$ cat src/rtl/rpn_pkg.sv
// Shared types for the RPN stack engine: op codes, FSM states, reserved op range.
package rpn_pkg;

  typedef enum logic [2:0] {
    OP_PUSH = 3'd0,
    OP_POP  = 3'd1,
    OP_ADD  = 3'd2,
    OP_MLT  = 3'd3,
    OP_CLR  = 3'd4
  } op_e;

  typedef enum logic {
    ST_IDLE = 1'b0,
    ST_BUSY = 1'b1
  } state_e;

  // Codes 5..7 are accepted as no-ops that only clear the flags.
  localparam logic [2:0] OP_RSV_LO = 3'd5;
  localparam logic [2:0] OP_RSV_HI = 3'd7;

endpackage

$ cat src/rtl/rpn_stack_engine_if.sv
// Operation request / stack status bundle between a host and rpn_stack_engine.
interface rpn_stack_engine_if #(
  parameter int unsigned WIDTH = 8,
  parameter int unsigned DEPTH = 4
);
  localparam int unsigned SW = $clog2(DEPTH + 1);

  logic             op_valid;
  logic [2:0]       op_code;
  logic [WIDTH-1:0] din;
  logic             op_ready;
  logic [WIDTH-1:0] top;
  logic             top_valid;
  logic [SW-1:0]    size;
  logic [DEPTH-1:0] size_bar;
  logic             stk_oflw;
  logic             arith_oflw;

  modport master (
    output op_valid, op_code, din,
    input  op_ready, top, top_valid, size, size_bar, stk_oflw, arith_oflw
  );

  modport slave (
    input  op_valid, op_code, din,
    output op_ready, top, top_valid, size, size_bar, stk_oflw, arith_oflw
  );
endinterface

$ cat src/rtl/rpn_seq_mult.sv
// Sequential signed multiplier: magnitude shift-add, one multiplier bit per cycle,
// sign applied at the end. Result and done are combinational on the final cycle.
module rpn_seq_mult #(
  parameter int unsigned WIDTH = 8
) (
  input  logic                    clk,
  input  logic                    rst_n,
  input  logic                    i_start,
  input  logic signed [WIDTH-1:0] i_a,
  input  logic signed [WIDTH-1:0] i_b,
  output logic                    o_done_c,
  output logic [2*WIDTH-1:0]      o_prod_c,
  output logic                    o_oflw_c
);
  localparam int unsigned PW = 2 * WIDTH;
  localparam int unsigned CW = $clog2(WIDTH);
  localparam logic [PW-1:0] LIM_NEG = PW'({1'b1, {(WIDTH-1){1'b0}}});
  localparam logic [PW-1:0] LIM_POS = LIM_NEG - PW'(1);

  logic              r_busy;
  logic [CW-1:0]     r_cnt;
  logic [PW-1:0]     r_mcand;
  logic [WIDTH:0]    r_mplier;
  logic [PW-1:0]     r_acc;
  logic              r_neg;

  logic [WIDTH:0]    w_ext_a, w_ext_b, w_mag_a, w_mag_b;
  logic [PW-1:0]     w_acc_nxt;

  // Magnitudes in WIDTH+1 bits so the most negative operand stays exact.
  assign w_ext_a = {i_a[WIDTH-1], i_a};
  assign w_ext_b = {i_b[WIDTH-1], i_b};
  assign w_mag_a = i_a[WIDTH-1] ? (~w_ext_a + (WIDTH+1)'(1)) : w_ext_a;
  assign w_mag_b = i_b[WIDTH-1] ? (~w_ext_b + (WIDTH+1)'(1)) : w_ext_b;

  assign w_acc_nxt = r_acc + (r_mplier[0] ? r_mcand : '0);
  assign o_done_c  = r_busy && (r_cnt == CW'(WIDTH - 1));
  assign o_prod_c  = r_neg ? (PW'(0) - w_acc_nxt) : w_acc_nxt;
  assign o_oflw_c  = w_acc_nxt > (r_neg ? LIM_NEG : LIM_POS);

  always_ff @(posedge clk or negedge rst_n) begin
    if (!rst_n) begin
      r_busy   <= 1'b0;
      r_cnt    <= '0;
      r_mcand  <= '0;
      r_mplier <= '0;
      r_acc    <= '0;
      r_neg    <= 1'b0;
    end else if (r_busy) begin
      r_acc    <= w_acc_nxt;
      r_mcand  <= r_mcand << 1;
      r_mplier <= r_mplier >> 1;
      r_cnt    <= r_cnt + CW'(1);
      if (o_done_c) r_busy <= 1'b0;
    end else if (i_start) begin
      r_busy   <= 1'b1;
      r_cnt    <= '0;
      r_mcand  <= PW'(w_mag_a);
      r_mplier <= w_mag_b;
      r_acc    <= '0;
      r_neg    <= i_a[WIDTH-1] ^ i_b[WIDTH-1];
    end
  end

endmodule

$ cat src/rtl/rpn_stack_engine.sv
// RPN stack calculator: PUSH/POP/ADD/MLT/CLR on a DEPTH-entry signed stack.
// Define RPN_SATURATE_EN to saturate overflowing ADD/MLT results instead of wrapping.
module rpn_stack_engine
  import rpn_pkg::*;
#(
  parameter int unsigned WIDTH = 8,
  parameter int unsigned DEPTH = 4
) (
  input  logic              clk,
  input  logic              rst_n,
  rpn_stack_engine_if.slave bus
);
  localparam int unsigned SW = $clog2(DEPTH + 1);
  localparam int unsigned PW = 2 * WIDTH;
  localparam logic [WIDTH-1:0] MAX_W = {1'b0, {(WIDTH-1){1'b1}}};
  localparam logic [WIDTH-1:0] MIN_W = {1'b1, {(WIDTH-1){1'b0}}};
  localparam logic [PW-1:0]    MAX_P = PW'(MAX_W);
  localparam logic [PW-1:0]    MIN_P = {{WIDTH{1'b1}}, MIN_W};
`ifdef RPN_SATURATE_EN
  localparam bit SAT_EN = 1'b1;
`else
  localparam bit SAT_EN = 1'b0;
`endif

  state_e           r_state, w_state_nxt;
  logic             r_op_ready, w_op_ready_nxt;
  logic [WIDTH-1:0] r_stk [DEPTH];
  logic [WIDTH-1:0] w_stk_nxt [DEPTH];
  logic [WIDTH-1:0] w_stk_up [DEPTH];
  logic [WIDTH-1:0] w_stk_dn [DEPTH];
  logic [SW-1:0]    r_size, w_size_nxt;
  logic [DEPTH-1:0] r_size_bar, w_size_bar_nxt;
  logic             r_top_valid;
  logic             r_stk_oflw, w_stk_oflw_nxt;
  logic             r_arith_oflw, w_arith_oflw_nxt;

  logic             w_accept;
  logic             w_mult_start;
  logic             w_mult_done_c;
  logic [PW-1:0]    w_mult_prod_c;
  logic             w_mult_oflw_c;
  logic             w_prod_hi, w_prod_lo;
  logic [WIDTH-1:0] w_mult_fit;
  logic [WIDTH:0]   w_sum;
  logic             w_sum_oflw;
  logic [WIDTH-1:0] w_sum_fit;

  rpn_seq_mult #(.WIDTH(WIDTH)) u_mult (
    .clk      (clk),
    .rst_n    (rst_n),
    .i_start  (w_mult_start),
    .i_a      (r_stk[0]),
    .i_b      (r_stk[1]),
    .o_done_c (w_mult_done_c),
    .o_prod_c (w_mult_prod_c),
    .o_oflw_c (w_mult_oflw_c)
  );

  // Sum in WIDTH+1 bits; overflow when the two top bits disagree.
  assign w_sum      = {r_stk[0][WIDTH-1], r_stk[0]} + {r_stk[1][WIDTH-1], r_stk[1]};
  assign w_sum_oflw = w_sum[WIDTH] ^ w_sum[WIDTH-1];
  assign w_sum_fit  = (SAT_EN && w_sum_oflw) ? (w_sum[WIDTH] ? MIN_W : MAX_W)
                                             : w_sum[WIDTH-1:0];

  assign w_prod_hi  = $signed(w_mult_prod_c) > $signed(MAX_P);
  assign w_prod_lo  = $signed(w_mult_prod_c) < $signed(MIN_P);
  assign w_mult_fit = (SAT_EN && w_prod_hi) ? MAX_W :
                      (SAT_EN && w_prod_lo) ? MIN_W : w_mult_prod_c[WIDTH-1:0];

  // Shifted views of the stack used by push and by every shrinking op.
  always_comb begin
    for (int unsigned i = 0; i < DEPTH; i++) begin
      w_stk_up[i] = (i == 0) ? '0 : r_stk[i-1];
      w_stk_dn[i] = (i + 1 < DEPTH) ? r_stk[i+1] : '0;
    end
  end

  assign w_accept = bus.op_valid && r_op_ready;

  always_comb begin
    w_state_nxt      = r_state;
    w_op_ready_nxt   = r_op_ready;
    w_stk_nxt        = r_stk;
    w_size_nxt       = r_size;
    w_stk_oflw_nxt   = r_stk_oflw;
    w_arith_oflw_nxt = r_arith_oflw;
    w_mult_start     = 1'b0;

    if (r_state == ST_BUSY) begin
      if (w_mult_done_c) begin
        w_stk_nxt        = w_stk_dn;
        w_stk_nxt[0]     = w_mult_fit;
        w_size_nxt       = r_size - SW'(1);
        w_arith_oflw_nxt = w_mult_oflw_c;
        w_state_nxt      = ST_IDLE;
        w_op_ready_nxt   = 1'b1;
      end
    end else if (w_accept) begin
      w_stk_oflw_nxt   = 1'b0;
      w_arith_oflw_nxt = 1'b0;
      case (bus.op_code)
        OP_PUSH: begin
          w_stk_nxt    = w_stk_up;
          w_stk_nxt[0] = bus.din;
          if (r_size == SW'(DEPTH)) w_stk_oflw_nxt = 1'b1;
          else                      w_size_nxt     = r_size + SW'(1);
        end
        OP_POP: begin
          if (r_size != '0) begin
            w_stk_nxt  = w_stk_dn;
            w_size_nxt = r_size - SW'(1);
          end
        end
        OP_ADD: begin
          if (r_size >= SW'(2)) begin
            w_stk_nxt        = w_stk_dn;
            w_stk_nxt[0]     = w_sum_fit;
            w_size_nxt       = r_size - SW'(1);
            w_arith_oflw_nxt = w_sum_oflw;
          end
        end
        OP_MLT: begin
          if (r_size >= SW'(2)) begin
            w_mult_start   = 1'b1;
            w_state_nxt    = ST_BUSY;
            w_op_ready_nxt = 1'b0;
          end else if (r_size == SW'(1)) begin
            w_stk_nxt[0] = '0;
          end
        end
        OP_CLR: begin
          for (int unsigned i = 0; i < DEPTH; i++) w_stk_nxt[i] = '0;
          w_size_nxt = '0;
        end
        default: ;
      endcase
    end
  end

  always_comb begin
    for (int unsigned i = 0; i < DEPTH; i++) w_size_bar_nxt[i] = (w_size_nxt > SW'(i));
  end

  always_ff @(posedge clk or negedge rst_n) begin
    if (!rst_n) begin
      r_state      <= ST_IDLE;
      r_op_ready   <= 1'b1;
      for (int unsigned i = 0; i < DEPTH; i++) r_stk[i] <= '0;
      r_size       <= '0;
      r_size_bar   <= '0;
      r_top_valid  <= 1'b0;
      r_stk_oflw   <= 1'b0;
      r_arith_oflw <= 1'b0;
    end else begin
      r_state      <= w_state_nxt;
      r_op_ready   <= w_op_ready_nxt;
      r_stk        <= w_stk_nxt;
      r_size       <= w_size_nxt;
      r_size_bar   <= w_size_bar_nxt;
      r_top_valid  <= (w_size_nxt != '0);
      r_stk_oflw   <= w_stk_oflw_nxt;
      r_arith_oflw <= w_arith_oflw_nxt;
    end
  end

  // Entries at or above size are always zero, so stack[0] already reads 0 when empty.
  assign bus.op_ready   = r_op_ready;
  assign bus.top        = r_stk[0];
  assign bus.top_valid  = r_top_valid;
  assign bus.size       = r_size;
  assign bus.size_bar   = r_size_bar;
  assign bus.stk_oflw   = r_stk_oflw;
  assign bus.arith_oflw = r_arith_oflw;

endmodule
$ cat src/flat_wrapper.sv
// flat-port wrapper written by rule: the top's interface ports become plain ports
module rpn_stack_engine_flat import rpn_pkg::*;
#(
  parameter int unsigned WIDTH = 8,
  parameter int unsigned DEPTH = 4
)
  (clk, rst_n, bus_op_valid, bus_op_code, bus_din, bus_op_ready, bus_top, bus_top_valid, bus_size, bus_size_bar, bus_stk_oflw, bus_arith_oflw);
  rpn_stack_engine_if #(.WIDTH(WIDTH), .DEPTH(DEPTH)) bus_i ();
  input  logic clk;
  input  logic rst_n;
  input wire logic [$bits(bus_i.op_valid)-1:0] bus_op_valid;
  input wire logic [$bits(bus_i.op_code)-1:0] bus_op_code;
  input wire logic [$bits(bus_i.din)-1:0] bus_din;
  output wire logic [$bits(bus_i.op_ready)-1:0] bus_op_ready;
  output wire logic [$bits(bus_i.top)-1:0] bus_top;
  output wire logic [$bits(bus_i.top_valid)-1:0] bus_top_valid;
  output wire logic [$bits(bus_i.size)-1:0] bus_size;
  output wire logic [$bits(bus_i.size_bar)-1:0] bus_size_bar;
  output wire logic [$bits(bus_i.stk_oflw)-1:0] bus_stk_oflw;
  output wire logic [$bits(bus_i.arith_oflw)-1:0] bus_arith_oflw;
  assign bus_i.op_valid = bus_op_valid;
  assign bus_i.op_code = bus_op_code;
  assign bus_i.din = bus_din;
  assign bus_op_ready = bus_i.op_ready;
  assign bus_top = bus_i.top;
  assign bus_top_valid = bus_i.top_valid;
  assign bus_size = bus_i.size;
  assign bus_size_bar = bus_i.size_bar;
  assign bus_stk_oflw = bus_i.stk_oflw;
  assign bus_arith_oflw = bus_i.arith_oflw;
  rpn_stack_engine #(.WIDTH(WIDTH), .DEPTH(DEPTH)) u_core (.clk(clk), .rst_n(rst_n), .bus(bus_i));
endmodule
$ cat config.mk
export PLATFORM = asap7
export DESIGN_NAME = rpn_stack_engine_flat
export DESIGN_NICKNAME = d
export VERILOG_FILES = /design/src/rtl/rpn_pkg.sv /design/src/rtl/rpn_stack_engine_if.sv /design/src/rtl/rpn_seq_mult.sv /design/src/rtl/rpn_stack_engine.sv /design/src/flat_wrapper.sv
export SDC_FILE = /design/constraint.sdc
export NUM_CORES = 1
export LEC_CHECK = 0
export ABC_AREA = 1
export ABC_CLOCK_PERIOD_IN_PS = 1040
export BUFFER_PORTS_ARGS = -buffer_cell BUFx2_ASAP7_75t_R
export CAP_MARGIN = 40
export CELL_PAD_IN_SITES_DETAIL_PLACEMENT = 1
export CELL_PAD_IN_SITES_GLOBAL_PLACEMENT = 2
export CORE_ASPECT_RATIO = 1.2
export CORE_MARGIN = 1
export CORE_UTILIZATION = 45
export CORNER = TC
export DETAILED_ROUTE_END_ITERATION = 16
export PLACE_DENSITY = 0.86
export SLEW_MARGIN = 5
export SYNTH_ARGS = -nofsm -noshare
export SYNTH_HDL_FRONTEND = slang
export SYNTH_SLANG_ARGS = --single-unit
$ cat constraint.sdc
# times in ps, capacitances in fF
create_clock -name clk -period 1040 [get_ports clk]
set_input_delay 104 -clock clk [delete_from_list [all_inputs] [get_ports clk]]
set_output_delay 104 -clock clk [all_outputs]
set_load 1 [all_outputs]
---- Word-level counts from Yosys, hierarchy flattened ----
Cells that the tools add are included.
word-level totals
  bits in registers ....................... 90
  input port bits ......................... 14
  output and inout port bits .............. 19
  logic and storage cells ................. 115
cells by class
  add/sub/neg operators ................... 8
  order comparisons ....................... 6
  equal/unequal tests ..................... 12
  mux-type cells .......................... 49
  bitwise operators ....................... 6
  reductions and logical operators ........ 17
operators with widths
  cell                 count
  $mux 32              5
  $pmux 24 s4          1
  $mux 16              5
  $pmux 8 s5           1
  $mux 9               4
  $mux 8               4
  $mux 3               8
  $mux 1               20
  $add 9x1->9 const B  2
  $not 9->9            2
  $add 16x16->16       1
  $gt 16x8->1          1
  $pmux 3 s4           1
  $add 8x8->9          1
  $eq 3x3->1 const B   3
  $ne 3x1->1 const B   3
  $reduce_bool 2->1    4
  $sub 1x8->8 const A  1
  $reduce_and 7->1     1
  $add 3x1->3 const B  2
  $eq 3x1->1 const B   2
  $eq 3x2->1 const B   2
  $gt 3x1->1 const B   2
  $gt 3x2->1 const B   2
  14 further kinds     20

---- Longest topological paths before layout ----
Gate-level depths: netlist of run 1.
  depth in word-level cells ............... 7
  depth in mapped cells ................... 15
  gate-level depth less buffers ........... 13

---- Hierarchy ----
A second synthesis of run 1 with hierarchy kept.
second synthesis, totals
  cells, all modules ...................... 888
  area total of the unflattened synthesis .. 112.004 um^2
by module, submodules not included
  module            instances  cells each  area an instance (um^2)  sequential area each (um^2)
  rpn_seq_mult      1          494         62.359                   17.059
  rpn_stack_engine  1          394         49.645                   15.921

---- Worst setup path before layout of run 1 ----
OpenSTA, ideal clock, no wires.
  path type ............................... register to register
  start ................................... register u_core.u_mult.r_mplier[0]
  end ..................................... register u_core.r_stk, in the netlist u_core.bus.top[6]
  library setup time ...................... 27.1 ps
  arrival time ............................ 399.3 ps
  required time ........................... 1012.9 ps
  setup slack ............................. 613.6 ps
  stages on the path, launching flop included .. 15
  buffers on the path ..................... 2
  period minus slack after synthesis ...... 426.4 ps
  cells stage by stage .................... DFFASRHQNx1 BUFx6f BUFx6f NOR2x1 FAx1 INVx1 NAND3x1 OAI21x1 XOR2x2 INVx2 NAND2x2 OA21x2 XOR2x1 NOR2x1 OAI22x1
on the way
  longest elaborated chain between the ends .. 6
RTL lines
  element                 RTL line                 source
  from (decl)             rpn_seq_mult.sv:23       logic [WIDTH:0] r_mplier;
  from (signal assigned)  rpn_seq_mult.sv:52       r_mplier <= r_mplier >> 1;
  from (signal assigned)  rpn_seq_mult.sv:59       r_mplier <= w_mag_b;
  $mux 16 *               rpn_seq_mult.sv:36       assign w_acc_nxt = r_acc + (r_mplier[0] ? r_mcand : '0);
  $add 16x16->16 *        rpn_seq_mult.sv:36
  $sub 1x8->8             rpn_seq_mult.sv:38       assign o_prod_c = r_neg ? (PW'(0) - w_acc_nxt) : w_acc_nxt;
  $mux 8 *                rpn_seq_mult.sv:38
  $mux 32 *               rpn_stack_engine.sv:90   if (w_mult_done_c) begin
  $mux 32 *               rpn_stack_engine.sv:89   if (r_state == ST_BUSY) begin
  to (signal assigned)    rpn_stack_engine.sv:157  r_stk <= w_stk_nxt;
  to (decl)               rpn_stack_engine.sv:27   logic [WIDTH-1:0] r_stk [DEPTH];
Mark *: on every way between the ends. The rest lies on a longest branch, timed or not. The select of a mux whose other input is x is not followed.
A chain may end at the register's enable or synchronous reset.

---- Worst setup path in the final report of run 1 ----
  start ................................... register u_core.u_mult.r_busy
  end ..................................... register u_core.r_stk[1] (netlist name)
on the way
  longest elaborated chain between the ends .. 3
RTL lines
  element                            RTL line            source
  from (decl)                        rpn_seq_mult.sv:20  logic r_busy;
  from (signal assigned)             rpn_seq_mult.sv:43  r_busy <= 1'b0;
  from (signal assigned)             rpn_seq_mult.sv:54  if (o_done_c) r_busy <= 1'b0;
  from (signal assigned)             rpn_seq_mult.sv:56  r_busy <= 1'b1;
  $logic_and 1x1->1                  rpn_seq_mult.sv:37  assign o_done_c = r_busy && (r_cnt == CW'(WIDTH - 1));
  $ne 2x2->1 (no source line)        -
  $reduce_and 5->1 (no source line)  -
Every way passes these cells.

==> impl_metrics.json, run 1 <==
{
  "status": "finished clean",
  "layout_setup_ws_ps": 504,
  "fin_skew_ps": 5.52,
  "syn_inst": 789,
  "syn_avg_cell_area_um2": 0.127,
  "drv_slew": 0,
  "critPathLaunchType": "flop",
  "numCtsBuffers": 9,
  "clk_latency_ps": 68,
  "fin_crit_sh": 0.516,
  "critPathMaxStageDelay_ps": 109,
  "worstSetupPathType": "flop to flop",
  "io_pins": 33,
  "crit_fanout": 36,
  "ys.flop_type": "DFFASRHQNx1",
  "synthSimpleGateAreaFrac": 0.233,
  "max-slew-margin-rel": 0.479,
  "place_area_um2": 108,
  "port_buffers": 32,
  "route.antenna.remaining_nets": 0,
  "max_freq_mhz": 1860,
  "power.density_nw_per_um2": 5070,
  "start_util": 0.456,
  "holdBufCountCts": 0,
  "seq_area_frac_synth": 0.328,
  "cts_tree": "built",
  "min_period_ps": 536,
  "firstDrtPassIters": 4,
  "nFillCells": 1592,
  "grt_remaining_overflow": 0,
  "cts-root-buf": "BUFx4",
  "crit_top_cell": "AO21x1",
  "synth_xor_area_frac": 0.0831,
  "cts_buffer_depth": 2,
  "drive_gt1_frac": 0.169,
  "layout_common_cells": "130 x INVx1, 111 x NOR2x1, 87 x DFFASRHQNx1, 87 x TIEHIx1, 65 x NAND2x1",
  "yosysWarnings": 1,
  "cts_max_level": 3,
  "synth_comb_area_leader": "compound AO/OA/AOI/OAI gates",
  "clk_pin_slew_ps": 31,
  "dpl.hpwl_mm": 1.78,
  "synth_fa_ha_area_frac": 0.0101,
  "crit_path_end_kind": "flop",
  "grt_pass1_wl_mm": 3.58,
  "syn_area_um2": 101,
  "final_common_cell": "INVx1",
  "die_x_um": 15.6,
  "crit_path_start": "u_core.u_mult.r_busy$_DFF_PN0_",
  "r2r_start": "u_core.u_mult.r_busy$_DFF_PN0_",
  "cp.required_ps": 1104,
  "avgRoutedWirePerCell_um": 2.24,
  "cts.sink_count": 87,
  "synth_seq_cells": 87,
  "grt_pass1_vias": 6883,
  "async_flop_share": 1.00,
  "track_usage": 0.0960,
  "synth.distinct_cells": 38,
  "drt_iter0_drc": 146,
  "fin_area_um2": 109,
  "n_antenna_cell": 0,
  "core-area_um2": 220,
  "ctsResizeCount": 0,
  "finalSetupViolations": 0,
  "worst_path_max_delay_cell": "DFFASRHQNx1",
  "vdd_drop_max_mv": 1.21,
  "leakagePower_uw": 0.0758,
  "gp_congestion": 0.569,
  "drv_cap": 0,
  "cp_cell_sequence": "INVx3 -> AND3x1 -> NAND2x1 -> AND2x2 -> AO21x1 -> NOR2x1 -> BUFx3 -> INVx1 -> AO21x1",
  "worst-slew-pin-transition_ps": 167,
  "drc": 0,
  "dieArea_um2": 288,
  "tns_ps": 0,
  "cts_setup_buffers": 0,
  "vias_per_cell": 6.92,
  "hp-class": "input port to async pin",
  "finalNetCount": 905,
  "hold_viol": 0,
  "cp.arrival_ps": 600,
  "die_y_um": 18.4,
  "fp-row-count": 60,
  "rsz0062_at_grt": "false",
  "area_delta_synth_final_pct": 8.83,
  "vias": 6998,
  "preCtsSetupSlack_ps": 510,
  "synth-compound-area-share": 0.257,
  "grt_max_degree": 48,
  "routed_wl_mm": 2.27
}
-- registers in the layout, summed over array words and instances (netlist names), 2 cells and up --
name	flops
u_core.bus.size	3
u_core.r_stk	24
u_core.bus.size_bar	2
u_core.u_mult.r_mplier	8
u_core.u_mult.r_mcand	16
u_core.bus.top	8
u_core.u_mult.r_acc	16
u_core.u_mult.r_cnt	3
-- power breakdown --
part	switching [uW]	leakage (uW)	total, uW	internal (uW)
clock	39.4	0.00214	62.7	23.3
sequential	46.7	0.0131	179	132
combinational	174	0.0605	313	139
total	260	0.0758	555	294
-- synthesized netlist by cell type (2+ instances only) --
| cell | instances | area (um2) |
|---|---|---|
| AND3x1 | 26 | 2.27 |
| OA211x2 | 3 | 0.350 |
| OAI22x1 | 7 | 1.02 |
| BUFx3 | 4 | 0.350 |
| NAND3x1 | 11 | 1.76 |
| INVx2 | 3 | 0.175 |
| BUFx6f | 2 | 0.292 |
| AO221x1 | 9 | 1.31 |
| FAx1 | 5 | 1.02 |
| BUFx2 | 29 | 2.11 |
| NOR2x1 | 111 | 9.71 |
| AND2x2 | 22 | 1.92 |
| OR2x2 | 2 | 0.175 |
| OA21x2 | 12 | 1.22 |
| AOI22x1 | 3 | 0.437 |
| NAND2x1 | 65 | 5.69 |
| AOI21x1 | 30 | 3.50 |
| XNOR2x2 | 3 | 0.481 |
| AOI221x1 | 2 | 0.408 |
| DFFASRHQNx1 | 87 | 33.0 |
| OR3x1 | 3 | 0.262 |
| AO22x1 | 46 | 6.04 |
| OA22x2 | 2 | 0.292 |
| XOR2x2 | 48 | 7.70 |
| INVx1 | 130 | 5.69 |
| AO21x1 | 61 | 5.34 |
| AND5x1 | 2 | 0.233 |
| OAI21x1 | 39 | 4.55 |
| NOR3x1 | 6 | 0.962 |
| AO32x1 | 8 | 0.933 |
-- path summary, 6_finish.rpt --
| kind | end | slack (ps) | cells after the start |
|---|---|---|---|
| worst max-delay path | u_core.r_stk[1]$_DFFE_PN0P_ | 504 | 9 |
| worst min-delay path | u_core.u_mult.r_acc[11]$_DFFE_PN0P_ | 40 | 1 |
| worst max register to register | u_core.r_stk[1]$_DFFE_PN0P_ | 504 | 9 |
| worst min register to register | u_core.bus.op_ready$_DFFE_PN1P_ | 57 | 1 |
| max in group asynchronous | u_core.u_mult.r_mplier[5]$_DFFE_PN0P_ | 870 | 2 |
| min in group clk | u_core.bus.op_ready$_DFFE_PN1P_ | 57 | 1 |
-- cells by family (layout without fill, tap and decap cells) --
family                     after synthesis  count (layout)
other                                    1              87
adders and majority gates                5               5
buffers and inverters                  170             186
AOI/OAI and AO/OA                      224             224
and+or+nand+nor                        250             250
xor gates and xnor gates                52              52
DFF                                     87              87
-- metrics by stage --
stage	hold slack, ps	util	total power, uW	std cells
after floorplan	55.2	-	456	875
after global placement	57.7	0.488	491	995
after detailed placement	57.9	0.488	495	995
after CTS	48.6	0.497	558	1011
after global routing	42.8	0.497	577	1011
final	39.7	0.497	555	1011
-- critical path: cells and delay by family, from the launching register on --
kind | cells | cell delay (ps)
buffers and inverters | 3 | 180
flip-flops | 1 | 109
AO/OA/AOI/OAI | 2 | 65
AND/OR/NAND/NOR | 4 | 163
-- layer usage --
metal	vias up	GRT usage	wire length (um)
M1	2671	-	-
M2	4043	0.202	836
M3	251	0.227	1300
M4	33	0.0144	106
M5	0	0.0160	28
M6	0	0	0
M7	-	0	0
-- final cells by class --
cell class	instances	area, um2	area share
flip-flops and latches	87	33.0	0.301
inverters	134	5.93	0.0542
multi-input cells	531	58.6	0.535
well taps	120	3.50	0.0320
clock inverters	6	0.816	0.00746
clock buffers	10	1.12	0.0103
tie cells	87	3.81	0.0348
repair buffers	36	2.70	0.0246
(Power assumes the default switching activity.)
==> inputs of run 2 (changes only) <==
--- a/config.mk
+++ b/config.mk
@@ -5,18 +5,18 @@
 export SDC_FILE = /design/constraint.sdc
 export NUM_CORES = 1
 export LEC_CHECK = 0
-export ABC_AREA = 1
-export ABC_CLOCK_PERIOD_IN_PS = 1040
+export ABC_AREA = 0
+export ABC_CLOCK_PERIOD_IN_PS = 440
 export BUFFER_PORTS_ARGS = -buffer_cell BUFx2_ASAP7_75t_R
 export CAP_MARGIN = 40
 export CELL_PAD_IN_SITES_DETAIL_PLACEMENT = 1
 export CELL_PAD_IN_SITES_GLOBAL_PLACEMENT = 2
 export CORE_ASPECT_RATIO = 1.2
 export CORE_MARGIN = 1
-export CORE_UTILIZATION = 45
+export CORE_UTILIZATION = 39
 export CORNER = TC
 export DETAILED_ROUTE_END_ITERATION = 16
-export PLACE_DENSITY = 0.86
+export PLACE_DENSITY = 0.77
 export SLEW_MARGIN = 5
 export SYNTH_ARGS = -nofsm -noshare
 export SYNTH_HDL_FRONTEND = slang
==> constraint.sdc (replaced) <==
# times in ps, capacitances in fF
create_clock -name clk -period 440 [get_ports clk]
set_input_delay 44 -clock clk [delete_from_list [all_inputs] [get_ports clk]]
set_output_delay 44 -clock clk [all_outputs]
set_load 1 [all_outputs]
==> run 2 against run 1 <==
  * The flow now finishes with violations (setup timing)
  * Via count is 2.4% lower
  * Worst setup slack got worse by 510 ps
  * Fmax rose by 21%
  * Critical endpoint is now u_core.bus.arith_oflw$_DFFE_PN0P_
  * Largest power group unchanged
  * Highest routed layer unchanged
==> impl_metrics.json, run 2 <==
{
  "status": "complete, but fails checks",
  "violations": "setup timing",
  "ys.flop_type": "DFFASRHQNx1",
  "m4WireLength_um": 109,
  "worstSetupPathType": "flop to flop",
  "clk_latency_ps": 69,
  "vias_per_cell": 7.28,
  "cts-root-buf": "BUFx4",
  "critPathMaxStageDelay_ps": 71,
  "yosysWarnings": 1,
  "vdd_drop_max_mv": 4.87,
  "dp.cells": 916,
  "leakagePower_uw": 0.0750,
  "cp.arrival_ps": 494,
  "holdWs_ps": 8.96,
  "async_flop_share": 1.00,
  "start_util": 0.395,
  "drv_slew": 0,
  "wl_m2_um": 837,
  "place_area_um2": 105,
  "cts_buffer_depth": 2,
  "drive_gt1_frac": 0.346,
  "regMostFlops": "u_core.r_stk",
  "grt_pass1_vias": 6552,
  "grt_max_degree": 56,
  "core-area_um2": 243,
  "critPathLaunchType": "flop",
  "power.density_nw_per_um2": 17100,
  "crit_top_cell": "OA31x2",
  "firstDrtPassIters": 4,
  "worst_path_max_delay_cell": "DFFASRHQNx1",
  "grt_remaining_overflow": 0,
  "vias": 6833,
  "fin_cells": 939,
  "n_antenna_cell": 0,
  "preCtsSetupSlack_ps": -8.65,
  "route.antenna.remaining_nets": 0,
  "cts.sink_count": 87,
  "dieArea_um2": 314,
  "dpl.hpwl_mm": 1.61,
  "grt_pass1_wl_mm": 3.41,
  "layout_setup_ws_ps": -2.52,
  "worst-slew-pin-transition_ps": 155,
  "cp_cell_sequence": "BUFx3 -> NOR2x2 -> FAx1 -> AO221x1 -> OA221x2 -> OR3x1 -> AND3x2 -> BUFx6f -> OA31x2 -> OAI22x1 -> XNOR2x2 -> NAND3x1 -> OA31x2",
  "synthDominantCellAreaShare": 0.343,
  "drt_iter0_drc": 239,
  "cp.required_ps": 492,
  "hp-class": "input port to async pin",
  "syn_avg_cell_area_um2": 0.138,
  "crit_path_end_kind": "flop",
  "avgRoutedWirePerCell_um": 2.29,
  "routed_wl_mm": 2.15,
  "numCtsBuffers": 9,
  "io_pins": 33,
  "top_regs": "u_core.r_stk (24), u_core.u_mult.r_acc (16), u_core.u_mult.r_mcand (16)",
  "die_x_um": 16.3,
  "clk_pin_slew_ps": 28,
  "syn_area_um2": 96.3,
  "hold_viol": 0,
  "cts_tree": "built",
  "synth_most_common_cell": "DFFASRHQNx1",
  "route.m3.wl_mm": 1.16,
  "finalSetupViolations": 2,
  "post_synth_main_area_contributors": "DFFASRHQNx1 34%, XNOR2x2 7.0%, OAI21x1 5.3%, OR3x1 5.2%, AO21x1 4.5%",
  "yosys-top-cells-count": "87 x DFFASRHQNx1, 60 x INVx1, 58 x BUFx2",
  "synth_seq_cells": 87,
  "drv_cap": 0,
  "synth.distinct_cells": 42,
  "drc": 0,
  "seq_area_frac_synth": 0.343,
  "gp_congestion": 0.549,
  "fin_crit_sh": 1.01,
  "cts_max_level": 3,
  "max-slew-margin-rel": 0.516,
  "yosysTopAreaCell": "DFFASRHQNx1",
  "syn_inst": 695,
  "port_buffers": 32,
  "crit_fanout": 4,
  "rsz0062_at_grt": "true",
  "fin_skew_ps": 5.79,
  "min_period_ps": 443,
  "layout_common_cells": "87 x DFFASRHQNx1, 87 x TIEHIx1, 59 x INVx1",
  "area_delta_synth_final_pct": 11.6,
  "largest_register_ff_count": 24,
  "fp-row-count": 63,
  "max_freq_mhz": 2260,
  "track_usage": 0.0853,
  "die_y_um": 19.2,
  "finalNetCount": 827,
  "fin_area_um2": 107
}
[run 2: cell types whose count changed after synthesis, sizes merged, moves of 6 or more]
cell and change:
AO21 -12, AO22 -42, BUF +32, INV -74, MAJ +13, NAND2 -51
NAND3 -10, NOR2 -75, NOR3 -6, OA211 +29, OR2 +17, OR3 +54
XNOR2 +41, XOR2 -29
[run 2: worst max-delay path: cells and delay by family, from the launching register on]
family,cells,cell delay [ps]
AO/OA/AOI/OAI,5,154
buffers and inverters,2,48
adder cells (fa/ha/maj),1,31
XOR/XNOR,1,42
AND/OR/NAND/NOR,4,79
flip-flops,1,71
[run 2: kinds of logic after synthesis]
logic type | share of synthesized area
buf+inv | 0.0833
xor+xnor | 0.107
simple gates | 0.171
other cells | 0.000454
compound gates | 0.268
fa+ha+maj | 0.0283
flops | 0.343
[run 2: what timing repair did]
| action | CTS | global route |
|---|---|---|
| setup endpoints to repair | 4 | 6 |
| endpoints found under the hold margin | 10 | 20 |
| resized for setup | 0 | 2 |
| setup buffers | 3 | 1 |
| hold buffers | 1 | 1 |
| pin swaps | 15 | 6 |
[run 2: worst paths after layout]
path / from / to / slack [ps] / cells past startpoint
hold reg to reg: u_core.r_stk[3]$_DFFE_PN0P_ / u_core.r_stk[3]$_DFFE_PN0P_ / 54 / 1
setup / recovery: u_core.u_mult.r_mplier[0]$_DFFE_PN0P_ / u_core.bus.arith_oflw$_DFFE_PN0P_ / -3 / 13
hold / removal: rst_n / u_core.u_mult.r_mcand[10]$_DFFE_PN0P_ / 9 / 3
max in group asynchronous: rst_n / u_core.u_mult.r_mcand[3]$_DFFE_PN0P_ / 310 / 5
setup reg to reg: u_core.u_mult.r_mplier[0]$_DFFE_PN0P_ / u_core.bus.arith_oflw$_DFFE_PN0P_ / -3 / 13
min in group clk: bus_din[0] / u_core.bus.top[0]$_DFFE_PN0P_ / 40 / 5
[run 2: stage by stage]
step | setup TNS [ps] | total power [uW] | utilization
3_3_place_gp | -3.65 | 1670 | 0.430
3_5_place_dp | -15.9 | 1690 | 0.431
2_1_floorplan | -39.1 | 1510 | -
5_1_grt | -35.8 | 1910 | 0.441
4_1_cts | -4.64 | 1840 | 0.439
6_report | -3.56 | 1840 | 0.441
[run 2: power breakdown]
part           internal [uW]  switching [uW]  total (uW)
clock network           60.5            89.7         150
logic                    614             555        1170
registers                368             150         518
[run 2: layout make-up]
class | instances | area, um2
Clock buffer | 11 | 1.30
Clock inverter | 5 | 0.481
Fill cell | 1517 | 136
Inverter | 60 | 2.64
Multi-Input combinational cell | 479 | 55.3
Sequential cell | 87 | 33.0
Tap cell | 126 | 3.67
Tie cell | 87 | 3.81
Timing Repair Buffer | 84 | 7.30
[run 2: metal layers]
metal  part of all wire  up-vias  GRT usage
M7                    0        -          0
M6                    0        0          0
M5                0.016        0     0.0192
M4                0.051       32     0.0145
M3                 0.54      250      0.187
M2                 0.39     4028      0.192
M1                    -     2523          -
==> inputs of run 3 (changes only) <==
--- a/config.mk
+++ b/config.mk
@@ -17,6 +17,7 @@
 export CORNER = TC
 export DETAILED_ROUTE_END_ITERATION = 16
 export PLACE_DENSITY = 0.77
+export RECOVER_POWER = 100
 export SLEW_MARGIN = 5
 export SYNTH_ARGS = -nofsm -noshare
 export SYNTH_HDL_FRONTEND = slang
==> run 3 against run 2 <==
  * The run still ends with setup timing unresolved
  * Hold slack better by 9.0 ps
  * Combinational power about the same
  * Register-to-register slack about the same
  * Fmax about the same
  * Clock power about the same
  * Cell area down 0.46%
  * Global-route usage unchanged
  * Sequential power about the same
  * Clock skew up 0.17 ps
==> impl_metrics.json, run 3 (same netlist as run 2, synthesis figures left out) <==
{
  "status": "complete, but fails checks",
  "violations": "setup timing",
  "rsz0062_at_grt": "true",
  "vias": 6845,
  "worst_path_max_delay_cell": "DFFASRHQNx1",
  "firstDrtPassIters": 4,
  "crit_fanout": 4,
  "largest_register_ff_count": 24,
  "finalNetCount": 827,
  "fin_crit_sh": 1.01,
  "cts_buffer_depth": 2,
  "vdd_drop_max_mv": 4.85,
  "drt_iter0_drc": 228,
  "nFillCells": 1520,
  "drv_slew": 0,
  "drive_gt1_frac": 0.344,
  "regMostFlops": "u_core.r_stk",
  "routed_wl_mm": 2.15,
  "crit_path_end_kind": "flop",
  "leakagePower_uw": 0.0738,
  "place_area_um2": 105,
  "track_usage": 0.0853,
  "dpl.hpwl_mm": 1.61,
  "start_util": 0.395,
  "layout_setup_ws_ps": -2.94,
  "drv_cap": 0,
  "min_period_ps": 443,
  "cts.sink_count": 87,
  "cp_cell_sequence": "BUFx3 -> NOR2x2 -> FAx1 -> AO221x1 -> OA221x2 -> OR3x1 -> AND3x2 -> BUFx6f -> OA31x2 -> OAI22x1 -> XNOR2x2 -> NAND3x1 -> OA31x2",
  "critPathLaunchType": "flop",
  "grt_remaining_overflow": 0,
  "cts-root-buf": "BUFx4",
  "cts_max_level": 3,
  "n_antenna_cell": 0,
  "fin_skew_ps": 5.96,
  "cp.required_ps": 492,
  "port_buffers": 32,
  "hold_viol": 0,
  "top_regs": "u_core.r_stk (24), u_core.u_mult.r_acc (16), u_core.u_mult.r_mcand (16)",
  "grt_pass1_vias": 6552,
  "grt_pass1_wl_mm": 3.41,
  "critPathMaxStageDelay_ps": 71,
  "die_x_um": 16.3,
  "clk_latency_ps": 69,
  "max_freq_mhz": 2260,
  "max-slew-margin-rel": 0.312,
  "grt_max_degree": 56,
  "worst-slew-pin-transition_ps": 220,
  "die_y_um": 19.2,
  "multi_input_area_um2": 55.3,
  "finalSetupViolations": 2,
  "holdWs_ps": 17.9,
  "worstSetupPathType": "flop to flop",
  "clk_pin_slew_ps": 28,
  "power.density_nw_per_um2": 17100,
  "avgRoutedWirePerCell_um": 2.28,
  "cp.arrival_ps": 494,
  "cts_tree": "built",
  "area_delta_synth_final_pct": 11.1,
  "numCtsBuffers": 9,
  "vias_per_cell": 7.29,
  "seq_area_um2": 33.0,
  "gp_congestion": 0.549,
  "fin_area_um2": 107,
  "fp-row-count": 63,
  "core-area_um2": 243,
  "dieArea_um2": 314,
  "io_pins": 33,
  "layout_common_cells": "87 x DFFASRHQNx1, 87 x TIEHIx1, 59 x INVx1",
  "drc": 0,
  "route.antenna.remaining_nets": 0,
  "hp-class": "input port to async pin",
  "crit_top_cell": "OA31x2"
}
-- run 3: cell types whose count changed in the layout (fill, tap and decap cells not counted) --
cell / delta
BUFx3: -16
AO22x1: +1
BUFx2: +17
BUFx16f: -1
AO22x2: -1
-- run 3: where the power goes --
part / switching (uW) / internal, uW / total [uW] / leakage [uW]
clock: 89.2 / 60.5 / 150 / 0.00221
sequential: 150 / 368 / 518 / 0.0146
combinational: 554 / 606 / 1160 / 0.0570
total: 793 / 1030 / 1830 / 0.0738
-- run 3: per-layer routing --
layer / share of wire / GRT usage / up-vias / wire [um]
M1: - / - / 2523 / -
M2: 0.39 / 0.192 / 4033 / 836
M3: 0.54 / 0.187 / 258 / 1160
M4: 0.053 / 0.0145 / 31 / 114
M5: 0.016 / 0.0192 / 0 / 34
M6: 0 / 0 / 0 / 0
M7: 0 / 0 / - / 0
-- run 3: through the flow --
step	utilization	setup WS [ps]	cells	TNS (ps)	power [uW]
finish	0.439	-2.94	939	-4.26	1830
global route	0.439	-14.0	939	-42.3	1900
CTS	0.439	-3.67	936	-4.64	1840
detailed placement	0.431	-8.65	916	-15.9	1690
global placement	0.430	-3.65	915	-3.65	1670
floorplan	-	-29.2	781	-39.1	1510
-- run 3: what timing repair did --
| action | 4_1_cts | 5_1_grt |
|---|---|---|
| hold endpoints to repair | 10 | 20 |
| setup buffers | 3 | 1 |
| pin swaps | 15 | 6 |
| gates resized for setup | 0 | 2 |
| endpoints found under the setup margin | 4 | 6 |
| hold buffers | 1 | 1 |
-- run 3: area by class of cell --
class,count,share of cell area
sequential,87,0.308
clock inverter,5,0.00450
inverter,60,0.0247
tie,87,0.0356
timing repair buffer,84,0.0638
tap,126,0.0344
clock buffer,11,0.0121
multi-input combinational,479,0.517
-- run 3: path summary, 6_finish.rpt --
check,startpoint,endpoint,slack [ps],depth (start not counted)
max,u_core.u_mult.r_mplier[0]$_DFFE_PN0P_,u_core.bus.arith_oflw$_DFFE_PN0P_,-3,13
min,rst_n,u_core.u_mult.r_mcand[10]$_DFFE_PN0P_,18,3
max reg2reg,u_core.u_mult.r_mplier[0]$_DFFE_PN0P_,u_core.bus.arith_oflw$_DFFE_PN0P_,-3,13
min reg2reg,u_core.r_stk[3]$_DFFE_PN0P_,u_core.r_stk[3]$_DFFE_PN0P_,54,1
max in group asynchronous,rst_n,u_core.u_mult.r_mcand[3]$_DFFE_PN0P_,221,5
min in group clk,bus_din[0],u_core.bus.top[0]$_DFFE_PN0P_,40,5
-- run 3: critical path, delay by kind of cell, from the launching register on --
| family | cells | cell delay, ps |
|---|---|---|
| AOI/OAI and AO/OA | 5 | 154 |
| and+or+nand+nor | 4 | 79 |
| DFF | 1 | 71 |
| buffers and inverters | 2 | 48 |
| xor gates and xnor gates | 1 | 42 |
| adders and majority gates | 1 | 31 |
